**src/rtl/transmit_mux.sv**
```systemverilog
// transmit_mux: round-robin scheduler sharing one serial transmitter among N
// byte-stream requesters. Each grant emits a channel-header byte
// {4'hF, channel} followed by up to BURST data bytes from the granted channel.
//
// Ports:
//   clk      system clock, rising edge
//   rst      asynchronous active-high reset
//   req_stb  per-requester byte-valid
//   req_dat  per-requester byte, channel 0 in the LSBs
//   req_rdy  per-requester byte-accepted strobe
//   tx_stb   byte valid toward the transmitter
//   tx_dat   byte toward the transmitter (8'h00 when tx_stb is low)
//   tx_rdy   transmitter accepts the byte this cycle
module transmit_mux #(
  parameter int unsigned N     = 4,
  parameter int unsigned BURST = 4
) (
  input  logic             clk,
  input  logic             rst,
  input  logic [N-1:0]     req_stb,
  input  logic [8*N-1:0]   req_dat,
  output logic [N-1:0]     req_rdy,
  output logic             tx_stb,
  output logic [7:0]       tx_dat,
  input  logic             tx_rdy
);

  localparam int unsigned GW = (N > 2) ? $clog2(N) : 1;

  localparam logic [1:0] IDLE = 2'd0;
  localparam logic [1:0] HEAD = 2'd1;
  localparam logic [1:0] DATA = 2'd2;

  localparam logic [7:0]    LAST_CNT = 8'(BURST - 1);
  localparam logic [GW-1:0] LAST_CH  = GW'(N - 1);
  localparam logic [GW:0]   N_EXT    = (GW + 1)'(N);

  logic [1:0]    state, state_n;
  logic [GW-1:0] gnt, gnt_n;
  logic [GW-1:0] ptr, ptr_n;
  logic [7:0]    cnt, cnt_n;

  logic [GW-1:0] pick;
  logic          pick_found;
  logic [GW:0]   scan;
  logic [GW-1:0] ptr_after;
  logic          sel_stb;
  logic [7:0]    sel_dat;

  // First requesting channel at or above ptr, wrapping from N-1 to 0.
  always_comb begin
    pick       = ptr;
    pick_found = 1'b0;
    scan       = '0;
    for (int k = 0; k < int'(N); k++) begin
      scan = {1'b0, ptr} + (GW + 1)'(k);
      if (scan >= N_EXT) begin
        scan = scan - N_EXT;
      end
      if (!pick_found && req_stb[scan[GW-1:0]]) begin
        pick       = scan[GW-1:0];
        pick_found = 1'b1;
      end
    end
  end

  // Priority start for the next evaluation once the current burst ends.
  always_comb begin
    ptr_after = (gnt == LAST_CH) ? '0 : gnt + GW'(1);
  end

  // Granted channel's strobe and byte, passed straight through in DATA.
  always_comb begin
    sel_stb = req_stb[gnt];
    sel_dat = req_dat[{gnt, 3'b000} +: 8];
  end

  // State and burst bookkeeping registers.
  always_ff @(posedge clk or posedge rst) begin
    if (rst) begin
      state <= IDLE;
      gnt   <= '0;
      ptr   <= '0;
      cnt   <= '0;
    end else begin
      state <= state_n;
      gnt   <= gnt_n;
      ptr   <= ptr_n;
      cnt   <= cnt_n;
    end
  end

  // Next-state and line outputs. Outputs depend on the state registers and,
  // in DATA only, combinationally on the granted requester and tx_rdy.
  always_comb begin
    state_n = state;
    gnt_n   = gnt;
    ptr_n   = ptr;
    cnt_n   = cnt;
    tx_stb  = 1'b0;
    tx_dat  = 8'h00;
    req_rdy = '0;

    case (state)
      IDLE: begin
        if (|req_stb) begin
          gnt_n   = pick;
          cnt_n   = '0;
          state_n = HEAD;
        end
      end

      HEAD: begin
        tx_stb = 1'b1;
        tx_dat = {4'hF, 4'(gnt)};
        if (tx_rdy) begin
          state_n = DATA;
        end
      end

      DATA: begin
        tx_stb       = sel_stb;
        tx_dat       = sel_stb ? sel_dat : 8'h00;
        // Accept strobe only when a byte is actually on offer.
        req_rdy[gnt] = sel_stb & tx_rdy;
        // Burst ends on a dropped strobe or on the BURST-th transfer.
        if (!sel_stb || (tx_rdy && (cnt == LAST_CNT))) begin
          state_n = IDLE;
          cnt_n   = '0;
          ptr_n   = ptr_after;
        end else if (tx_rdy) begin
          cnt_n = cnt + 8'd1;
        end
      end

      default: begin
        state_n = IDLE;
      end
    endcase
  end

endmodule

```
**config.mk**
```make
export PLATFORM = ihp-sg13g2
export DESIGN_NAME = transmit_mux
export DESIGN_NICKNAME = d
export VERILOG_FILES = /design/src/rtl/transmit_mux.sv
export SDC_FILE = /design/constraint.sdc
export NUM_CORES = 1
export LEC_CHECK = 0
export ABC_AREA = 1
export BUFFER_PORTS_ARGS = -buffer_cell sg13g2_buf_2
export CORE_MARGIN = 24
export CORE_UTILIZATION = 51
export CTS_BUF_LIST = sg13g2_buf_16
export CTS_CLUSTER_SIZE = 8
export DETAILED_ROUTE_END_ITERATION = 6
export GPL_TIMING_DRIVEN = 0
export PLACE_DENSITY = 0.81
export SLEW_MARGIN = 20
export SYNTH_ARGS = -nofsm -noshare
export SYNTH_HDL_FRONTEND = slang
export SYNTH_SLANG_ARGS = --single-unit
```
**constraint.sdc**
```tcl
create_clock -name clk -period 1.4 [get_ports clk]
set_input_delay 0.28 -clock clk [delete_from_list [all_inputs] [get_ports clk]]
set_output_delay 0.28 -clock clk [all_outputs]
set_load 0.01 [all_outputs]
```
# Word level (Yosys, flattened, before mapping)
# Index checks and enable logic that the tools add are counted.
# word_totals
reg_bits,14
out_inout_bits,13
# classes
addsub,9
n_lt_le_gt_ge,10
n_eq_ne,8
shift,1
n_mux,36
bitwise_logic,2
n_reduce_logical,17
# op_table
cell,count
$mux 8,4
$pmux 8 s2,2
$shiftx 32x6->8,1
$mux 2,12
$lt 2x3->1 const B,5
$bmux 1 s2,5
$ge 3x3->1 const B,3
$mux 1,9
$add 8x1->8 const B,1
$eq 8x2->1 const B,1
$sub 2x1->2 const B,4
$add 2x2->3 const B,2
$ne 2x2->1 const B,3
$pmux 2 s3,1
$reduce_and 3->1,2
$logic_and 1x1->1,5
$and 4x4->4,1
$eq 2x2->1 const B,2
$logic_not 1->1,4
$mux 4,1
$reduce_and 2->1,2
$reduce_or 4->1,1
$add 2x1->3 const B,1
$ge 2x3->1 const B,1
10 further kinds,10

# Longest topological paths before layout
# Gate-level depths: netlist of the first run.
# logic_depth
depth_word,14
mapped_depth,13
mapped_depth_nobuf,12

# Least setup slack after synthesis of the first run
# OpenSTA, ideal clock, no wires.
# synth_path
kind,input -> register
from,in req_stb[2]
to,reg cnt[1]
arrival_time_ns,0.990
required_time_ns,1.274
slack_ns,0.284
cell_stages,9
n_path_buf,1
path_cell_list,inv_1 nor2_2 nor2_2 nor2b_2 nor2_2 a22oi_1 buf_8 nand3_1 o21ai_1
# synth_via
elab_chain_cells,6
# synth_lines
element,line,source
from (decl),20,"input logic [N-1:0] req_stb,"
$bmux 1 s2,74,sel_stb = req_stb[gnt];
$mux 1 (not written as such),74,
$logic_not 1->1,127,if (!sel_stb || (tx_rdy && (cnt == LAST_CNT))) begin
$logic_or 1x1->1,127,
$ne 3x3->1 (no line) / $mux 8 (equally long branches),n/a,
$reduce_and 3->1 (no line) / $pmux 8 s2 (equally long branches),n/a,
to (signal assigned),89,cnt <= cnt_n;
to (decl),41,"logic [7:0] cnt, cnt_n;"
# Parallel ways exist; a longest one is shown, timed or not. The select of a mux whose other input is x is not followed.
# A chain may end at the register's enable or synchronous reset.

# Final worst setup path of the first run
# layout_path
from,reg gnt[1]
to,out tx_dat[4]
# layout_via
elab_chain_cells,4
# layout_lines
element,line,source
from (decl),39,"logic [GW-1:0] gnt, gnt_n;"
from (signal assigned),87,gnt <= gnt_n;
"parallel branches: the longest is 2 deep, another holds $shiftx 32x6->8",n/a,
$mux 8 *,123,tx_dat = sel_stb ? sel_dat : 8'h00;
$pmux 8 s2 *,104,case (state)
to (decl),24,"output logic [7:0] tx_dat,"
# Mark *: on every way between the ends. The select of a mux whose other input is x is not followed.

==> results.toml, run 1 <==
[cts]
clkLatencyLatePin_ps = 120
clock_tree.htree_level_count = 1
hold_fix_buffer_count_after_cts = 0
clkTransAtPathRegs_ps = 20
cts_root_buf = "buf_16"
numClockSinks = 14
cts_made_buffers = 3
cts-root-to-sink-buffers = 2
cts_tree = "done"

[timing]
unrepaired_setup_endpoints_after_global_routing = "true"
slew_headroom_pct = 89.65
setup_violations = 0
fin_ws_ps = 24.49
report.final.slew_viol_count = 0
upper_clock_frequency_limit_mhz = 727.0
timing_worst_slew_pin_value_ps = 259.4
max_fanout_violation_count = 0
layout_min_cycle_time_ps = 1376
clock_skew_ps = 0.5163
min_period_over_period_pct = 98.25
hold_slack_ps = 301.8
hold_viol = 0

[job]
maximum_capacitance_violations = 0

[critical_path]
crit-reg2reg-capture = "gnt[1]"
crit_type = "register to output pin"
timing.rr.start = "ptr[0]"
critical_path.max_fanout = 5
setup.reg_to_reg.worst_slack_ps = 110
critPathArrivalTime_ps = 1100
timing.critical_path.to_type = "output pin"
cp.required_ps = 1120
r2r.worst_path.cells = 14
worstSetupStartpointType = "register"

[logic_synthesis]
yosys_warnings = 1
synth_nets = 234
yosysTopAreaCellShare_pct = 30.54
post_synth_num_cell_types = 24
syn_area_per_cell_um2 = 11.52
synth.area.mux_share_pct = 0
synth-seq-cells = 14
synth.cell_area_um2 = 2246
dominant_combinational_cell_family_by_area_after_synthesis = "simple AND/OR/NAND/NOR gates"
synth_xor_area_share_pct = 3.232
synth_compound_area_share_pct = 19.13
yosys-top-cells-area = "dfrbpq_1 31%, nand2_1 17%, nor2_1 6.1%"
synthesis.instances = 195
netlist.top_cell.by_area = "dfrbpq_1"
seq_area_frac_synth_pct = 30.54
yosys.area_share.simple_pct = 37.49

[grt]
antenna_found_initial = 0
grt_usage_pct = 6.192
first_pass_grt_wire_length_um = 8863
number_of_global_route_vias_before_repair = 1439
grt.overflow.total = 0
grt_start_max_net_pins = 9

[routing]
vias = 1453
route.detailed.drc = 0
drt-vias-per-instance = 5.504
drt-initial-drc-count = 74
postRouteWirelength_um = 5763
antenna_violating_nets_post_route = 0
detail_route.first_pass.iterations = 4
average_wire_per_cell_in_the_routed_design_um = 21.83

[cells_and_area]
utilization_pct = 74.64
fillers = 209
final-instance-count-excl-fill = 264
synthesis_to_layout_area_growth_pct = 33.12
nNetsFinal = 305
antenna-diode-count = 0
layout_commonest_cell = "buf_2"
leading_cell_types_in_the_layout_fill_and_taps_excluded = "56 x buf_2, 52 x nand2_1, 23 x inv_1, 17 x nor2_1"
drive_above_1_share_pct = 31.06

[power]
design_power_total_mw = 2.483
max-vdd-ir-drop_mv = 8.259
power.static_leakage_nw = 80.77
power.density_nw_per_um2 = 830.4

[min_path]
timing.hold.worst_endpoint = "cnt[3]"
hold_path_startpoint = "cnt[3]"
whs_path_depth = 2
hp-class = "register to register"

[run_status]
outcome = "finished clean"

[floorplan]
num_io_pins = 52
coreArea_um2 = 4006
nWellTaps = 0
floorplan.die.height_um = 114.4
rows = 16
floorplan.initialDensity_pct = 56.07
fp.dieArea_um2 = 13080
dieWidth_um = 114.4

[place]
gpl.final_weighted_congestion = 0.4879
place_inst = 254
port_buffers = 51
dp_slack_ps = -130.0
place.detailed.hpwl_um = 4764
[registers in the layout, indices dropped and copies added, names as in the netlist]
register and count:
cnt 8, gnt 2, state 2, ptr 2
[logic make-up (layout without fill, tap and decap cells)]
logic type / Yosys count / count (layout)
xor+xnor: 5 / 5
flops: 14 / 14
buf+inv: 30 / 99
compound gates: 42 / 42
simple gates: 104 / 104
[Yosys cell counts, drive strengths merged]
master,instances
nand4,2
buf,3
xor2,2
inv,27
nand3,10
a21oi,13
nor2,23
nor2b,8
nor3,1
o21ai,11
nand3b,1
xnor2,3
a22oi,12
a21o,3
nor4,1
a221oi,3
dfrbpq,14
nand2,58
[power by group]
group          switching [mW]  internal (mW)
registers              0.0623          0.679
clock network           0.111          0.312
logic                   0.765          0.553
total                   0.939           1.54
[worst max-delay path by stage]
stage               startpoint        end  slack [ps]
global placement    req_stb[2]     cnt[4]          50
CTS                     gnt[0]  tx_dat[0]           6
floorplan           req_stb[2]     cnt[1]         280
global route            gnt[1]  tx_dat[7]         -50
finish                  gnt[1]  tx_dat[4]          20
detailed placement  req_stb[2]     cnt[4]        -130
[metal layers]
layer   global-route usage (%)  vias up  wire, µm
Metal5                       0        -         0
Metal4                       0        0       275
Metal3                   8.444       53      2094
Metal2                   17.43      613      3394
Metal1                       -      787         -
[cell type report]
type / count / area [µm²] / share of cell area [%]
multi-input combinational: 151 / 1364 / 45.63
sequential: 14 / 689.5 / 23.06
timing repair buffer: 66 / 580.6 / 19.42
inverter: 27 / 165.1 / 5.522
clock buffer: 3 / 136.1 / 4.551
buffer: 3 / 54.43 / 1.820
[critical path, cell delays in order, from the launching register on]
cell and delay, ps:
dfrbpq_2 220, nand2_2 80, nor2_2 70, nor2_2 40
nor2b_2 90, nor2_2 140, nor2_1 130, a21oi_1 100
buf_2 110
[metrics by stage]
step / setup TNS [ps] / area [µm²]
global placement: 0 / 2709
finish: 0 / 2990
detailed placement: -612.4 / 2767
global route: -306.0 / 2990
floorplan: 0 / 2246
CTS: 0 / 2918
[repair_timing]
item,4_1_cts,5_1_grt
endpoints found under the setup margin,15,19
setup buffers,1,6
resized for setup,3,10
pin swaps,1,5
Note: power is estimated with default switching activity, not from simulation.
==> run 2: changes to the inputs <==
CORE_UTILIZATION = 50   (was 51)
PLACE_DENSITY = 0.8   (was 0.81)
==> results.toml, run 2 (synthesized netlist as in run 1, its figures left out) <==
[run_status]
outcome = "finished clean"

[timing]
min_period_over_period_pct = 98.03
report.final.slew_viol_count = 0
setup_violations = 0
slew_headroom_pct = 89.12
setup-tns-final_ps = 0
hold_viol = 0
upper_clock_frequency_limit_mhz = 728.7
timing_worst_slew_pin_value_ps = 272.7
layout_min_cycle_time_ps = 1372
max_fanout_violation_count = 0
clock_skew_ps = 1.191
unrepaired_setup_endpoints_after_global_routing = "true"

[cts]
clock_tree.htree_level_count = 1
cts_made_buffers = 3
hold_fix_buffer_count_after_cts = 0
cts-root-to-sink-buffers = 2
clkTransAtPathRegs_ps = 20
cts_tree = "done"
clkLatencyLatePin_ps = 120
numClockSinks = 14
cts_root_buf = "buf_16"

[floorplan]
floorplan.die.height_um = 115.0
rows = 17
floorplan.initialDensity_pct = 52.39
fp.dieArea_um2 = 13230
coreArea_um2 = 4287
nWellTaps = 0
num_io_pins = 52
dieWidth_um = 115.0

[cells_and_area]
antenna-diode-count = 0
fillers = 248
ff_latch_area_um2 = 689.5
flip_flop_count_of_the_largest_register_all_copies_and_words_added = 8
synthesis_to_layout_area_growth_pct = 34.41
leading_cell_types_in_the_layout_fill_and_taps_excluded = "54 x buf_2, 52 x nand2_1, 23 x inv_1, 14 x nor2_1, 14 x buf_1"
final-instance-count-excl-fill = 266
nNetsFinal = 307
drive_above_1_share_pct = 31.58
layout_commonest_cell = "buf_2"
multiInputGateArea_um2 = 1375
top_register = "cnt"

[critical_path]
worstSetupStartpointType = "register"
critical-path-top-cell-by-count = "nor2_2"
cp_slowest_stage_delay_ps = 230
cp.required_ps = 1120
largest_delay_contributor_family_on_the_critical_path = "simple AND/OR/NAND/NOR gates"
critical_path.max_fanout = 5
crit_path_cell_trace = "nand2_2, nor2_2, nor2_2, nor2b_2, nor2_2, inv_4, a21o_1, o21ai_1, buf_2"
critPathSlowestCell = "dfrbpq_2"
critPathArrivalTime_ps = 1090
crit_type = "register to output pin"
timing.critical_path.to_type = "output pin"
worstPathBufferInverterCount = 2

[power]
max-vdd-ir-drop_mv = 11.51
power.density_nw_per_um2 = 837.9
power.static_leakage_nw = 93.68

[routing]
detail_route.first_pass.iterations = 4
drt-vias-per-instance = 5.444
postRouteWirelength_um = 5819
vias = 1448
route.detailed.drc = 0
antenna_violating_nets_post_route = 0
average_wire_per_cell_in_the_routed_design_um = 21.88
drt-initial-drc-count = 86

[place]
gpl.final_weighted_congestion = 0.4744
port_buffers = 51
place_inst = 254
place.detailed.hpwl_um = 4806

[grt]
grt_start_max_net_pins = 9
first_pass_grt_wire_length_um = 8834
grt.overflow.total = 0
grt_usage_pct = 6.142
antenna_found_initial = 0
number_of_global_route_vias_before_repair = 1393

[min_path]
hp-class = "register to register"

[job]
maximum_capacitance_violations = 0
[run 2: cell types whose count changed in the layout (fill, tap and decap cells not counted)]
| cell | before | now |
|---|---|---|
| buf_1 | 11 | 14 |
| buf_2 | 56 | 54 |
| buf_4 | 0 | 1 |
| nor2_1 | 17 | 14 |
| nor2_2 | 6 | 9 |
[run 2: worst reg2reg max path, delay by kind of cell (launching register included)]
family	cells	stage delay (ps)
buffers and inverters	2	240
and+or+nand+nor	9	700
DFF	1	230
[run 2: timing repair]
action | in CTS | in global routing
setup buffers | 1 | 8
pin swaps | 1 | 5
resized for setup | 3 | 13
endpoints found under the setup margin | 14 | 19
[run 2: stage by stage]
stage / setup slack (ps) / hold slack (ps) / instance area, µm² / utilization (%) / total power, mW
floorplan: 283.7 / 272.1 / 2246 / - / 1.598
global route: -38.90 / 311.4 / 3019 / 70.42 / 2.708
global placement: 50.91 / 286.2 / 2709 / 63.18 / 1.931
finish: 27.62 / 292.6 / 3019 / 70.42 / 2.530
detailed placement: -144.5 / 288.7 / 2767 / 64.54 / 1.982
CTS: 18.37 / 295.1 / 2916 / 68.01 / 2.434
[run 2: report_power, final]
part,internal (mW),switching [mW],total [mW]
registers,0.679,0.0651,0.745
clock network,0.312,0.110,0.422
logic,0.574,0.789,1.36
[run 2: layout make-up]
type	instances	area share, %
plain buffers	3	1.803
repair buffers	68	19.83
multi-input cells	151	45.55
inverters	27	5.469
clock buffers	3	4.507
flip-flops and latches	14	22.84
[run 2: path summary, 6_finish.rpt]
check                       start         to  slack [ps]  cells past startpoint
max                        gnt[1]  tx_dat[0]          30                      9
min reg2reg                cnt[6]     cnt[6]         290                      2
min in group asynchronous     rst     cnt[2]         550                      3
max in group asynchronous     rst     gnt[1]         720                      3
min                        cnt[6]     cnt[6]         290                      2
max reg2reg                gnt[1]     cnt[6]         110                     11
[run 2: metal layers]
| metal | track usage (%) | up-vias | wire (µm) |
|---|---|---|---|
| Metal5 | 0 | - | 0 |
| Metal4 | 0.2223 | 0 | 74 |
| Metal3 | 8.134 | 20 | 2059 |
| Metal2 | 17.41 | 633 | 3685 |
| Metal1 | - | 795 | - |
==> run 3: changes to the inputs <==
ABC_AREA = not set   (was 1)
==> results.toml, run 3 <==
[routing]
postRouteWirelength_um = 6171
average_wire_per_cell_in_the_routed_design_um = 28.97
detail_route.first_pass.iterations = 4
drt-initial-drc-count = 153
vias = 1380
route.detailed.drc = 0
antenna_violating_nets_post_route = 0
drt-vias-per-instance = 6.479

[cts]
cts-root-to-sink-buffers = 2
clkLatencyLatePin_ps = 120
cts_made_buffers = 3
cts_root_buf = "buf_16"
cts_tree = "done"
clock_tree.htree_level_count = 1
numClockSinks = 14
clkTransAtPathRegs_ps = 20

[cells_and_area]
fin_area_um2 = 2976
top_register = "cnt"
fillers = 163
leading_cell_types_in_the_layout_fill_and_taps_excluded = "54 x buf_2, 17 x buf_1, 13 x inv_1, 13 x dfrbpq_1, 12 x o21ai_1"
nNetsFinal = 254
antenna-diode-count = 0
synthesis_to_layout_area_growth_pct = 39.22
layout_commonest_cell = "buf_2"
flip_flop_count_of_the_largest_register_all_copies_and_words_added = 8
drive_above_1_share_pct = 33.80

[logic_synthesis]
yosys-top-cells-area = "dfrbpq_1 32%, mux4_1 14%, o21ai_1 5.1%"
yosysTopAreaCellShare_pct = 32.09
synthesis.instances = 138
seq_area_frac_synth_pct = 32.09
ys_top_cells_by_count = "14 x dfrbpq_1, 14 x inv_1, 12 x o21ai_1"
yosys_warnings = 1
netlist.top_cell.by_area = "dfrbpq_1"
syn_area_per_cell_um2 = 15.49
synth_flop_cell = "dfrbpq_1"
synth_nets = 177
synth-seq-cells = 14
post_synth_num_cell_types = 29
synth.cell_area_um2 = 2137

[critical_path]
cp.required_ps = 1120
critPathArrivalTime_ps = 1170
critical-path-top-cell-by-count = "buf_2"
cp_slowest_stage_delay_ps = 190
worstSetupStartpointType = "register"
timing.critical_path.to_type = "output pin"
critPathSlowestCell = "dfrbpq_2"
critical_path.max_fanout = 5
crit_type = "register to output pin"
crit_path_cell_trace = "buf_16, mux2_1, nand3_1, buf_2, nor4_2, buf_2"

[timing]
clock_skew_ps = 0.8505
fin_ws_ps = -47.30
upper_clock_frequency_limit_mhz = 690.9
min_period_over_period_pct = 103.4
timing_worst_slew_pin_value_ps = 295.0
setup-tns-final_ps = -61.75
setup_violations = 3
hold_viol = 0
hold_slack_ps = 328.5
max_fanout_violation_count = 0
unrepaired_setup_endpoints_after_global_routing = "true"
layout_min_cycle_time_ps = 1447
report.final.slew_viol_count = 0
slew_headroom_pct = 88.23

[grt]
number_of_global_route_vias_before_repair = 1396
grt.overflow.total = 0
first_pass_grt_wire_length_um = 9331
antenna_found_initial = 0
grt_start_max_net_pins = 9
grt_usage_pct = 6.652

[power]
max-vdd-ir-drop_mv = 5.580
power.static_leakage_nw = 87.04
design_power_total_mw = 2.282
power.density_nw_per_um2 = 766.7

[floorplan]
rows = 16
floorplan.die.height_um = 113.4
fp.dieArea_um2 = 12860
nWellTaps = 0
floorplan.initialDensity_pct = 54.14
coreArea_um2 = 3948
num_io_pins = 52
dieWidth_um = 113.4

[place]
dpl-instance-area_um2 = 2658
place.detailed.hpwl_um = 4959
gpl.final_weighted_congestion = 0.6093
port_buffers = 51

[job]
maximum_capacitance_violations = 0

[min_path]
hp-class = "register to register"

[run_status]
failed_checks = "setup timing"
outcome = "finished, violations left"
-- run 3: cell count changes after synthesis, sizes merged, moves of 4 or more --
cell and change:
inv -13, nand2 -48, nor2b -4, a21oi -6
mux2 +6, mux4 +8, nor3 +5, a22oi -7
nor2 -15, nand4 +5
-- run 3: repair_timing --
| item | CTS | global route |
|---|---|---|
| setup buffers | 5 | 12 |
| endpoints found under the hold margin | 0 | 0 |
| endpoints found under the setup margin | 20 | 17 |
| gates resized for setup | 12 | 7 |
| hold buffers | 0 | 0 |
| pin swaps | 3 | 10 |
-- run 3: final timing paths --
check                        from         end  slack [ps]  cells past startpoint
hold / removal             cnt[7]      cnt[7]         330                      1
hold reg to reg            cnt[7]      cnt[7]         330                      1
min in group asynchronous     rst      cnt[5]         580                      3
max in group asynchronous     rst    state[0]         750                      3
setup / recovery           gnt[1]  req_rdy[0]         -50                      6
setup reg to reg           gnt[1]      cnt[7]         -10                      9
-- run 3: per-stage QoR --
| step | utilization (%) | setup WS (ps) | std cells |
|---|---|---|---|
| finish | 75.37 | -47.30 | 213 |
| global placement | 65.85 | -86.67 | 189 |
| global route | 75.37 | -76.17 | 213 |
| detailed placement | 67.33 | -333.0 | 197 |
| floorplan | - | 178.9 | 138 |
| CTS | 72.52 | 0.1482 | 204 |
-- run 3: critical path, delay by kind of cell (launching register included) --
kind | cells | cell delay, ps
and+or+nand+nor | 2 | 330
buffers and inverters | 3 | 370
DFF | 1 | 190
muxes | 1 | 150
-- run 3: power breakdown --
| group | internal (mW) | switching (mW) |
|---|---|---|
| registers | 0.674 | 0.0565 |
| logic | 0.621 | 0.510 |
| clock network | 0.312 | 0.109 |
-- run 3: metal layers --
metal / global-route usage (%) / wire length (µm) / vias to the layer above
Metal4: 0.3358 / 437 / 0
Metal5: 0 / 0 / -
Metal1: - / - / 682
Metal2: 14.93 / 2551 / 625
Metal3: 11.72 / 3182 / 73
-- run 3: layout make-up --
class | count | area (µm²) | share of cell area [%]
repair buffers | 73 | 675.0 | 22.68
flip-flops and latches | 14 | 687.7 | 23.11
inverters | 14 | 78.02 | 2.622
clock buffers | 3 | 136.1 | 4.573
plain buffers | 5 | 88.91 | 2.988
multi-input cells | 104 | 1310 | 44.02
-- run 3: logic make-up (layout without fill, tap and decap cells) --
logic type / after synthesis / count (layout) / synth area share (%)
flip-flops: 14 / 14 / 32.09
AO/OA/AOI/OAI: 30 / 30 / 14.17
multiplexers: 14 / 14 / 19.44
XOR/XNOR: 1 / 1 / 0.6792
buffers and inverters: 20 / 95 / 8.150
AND/OR/NAND/NOR: 59 / 59 / 25.47
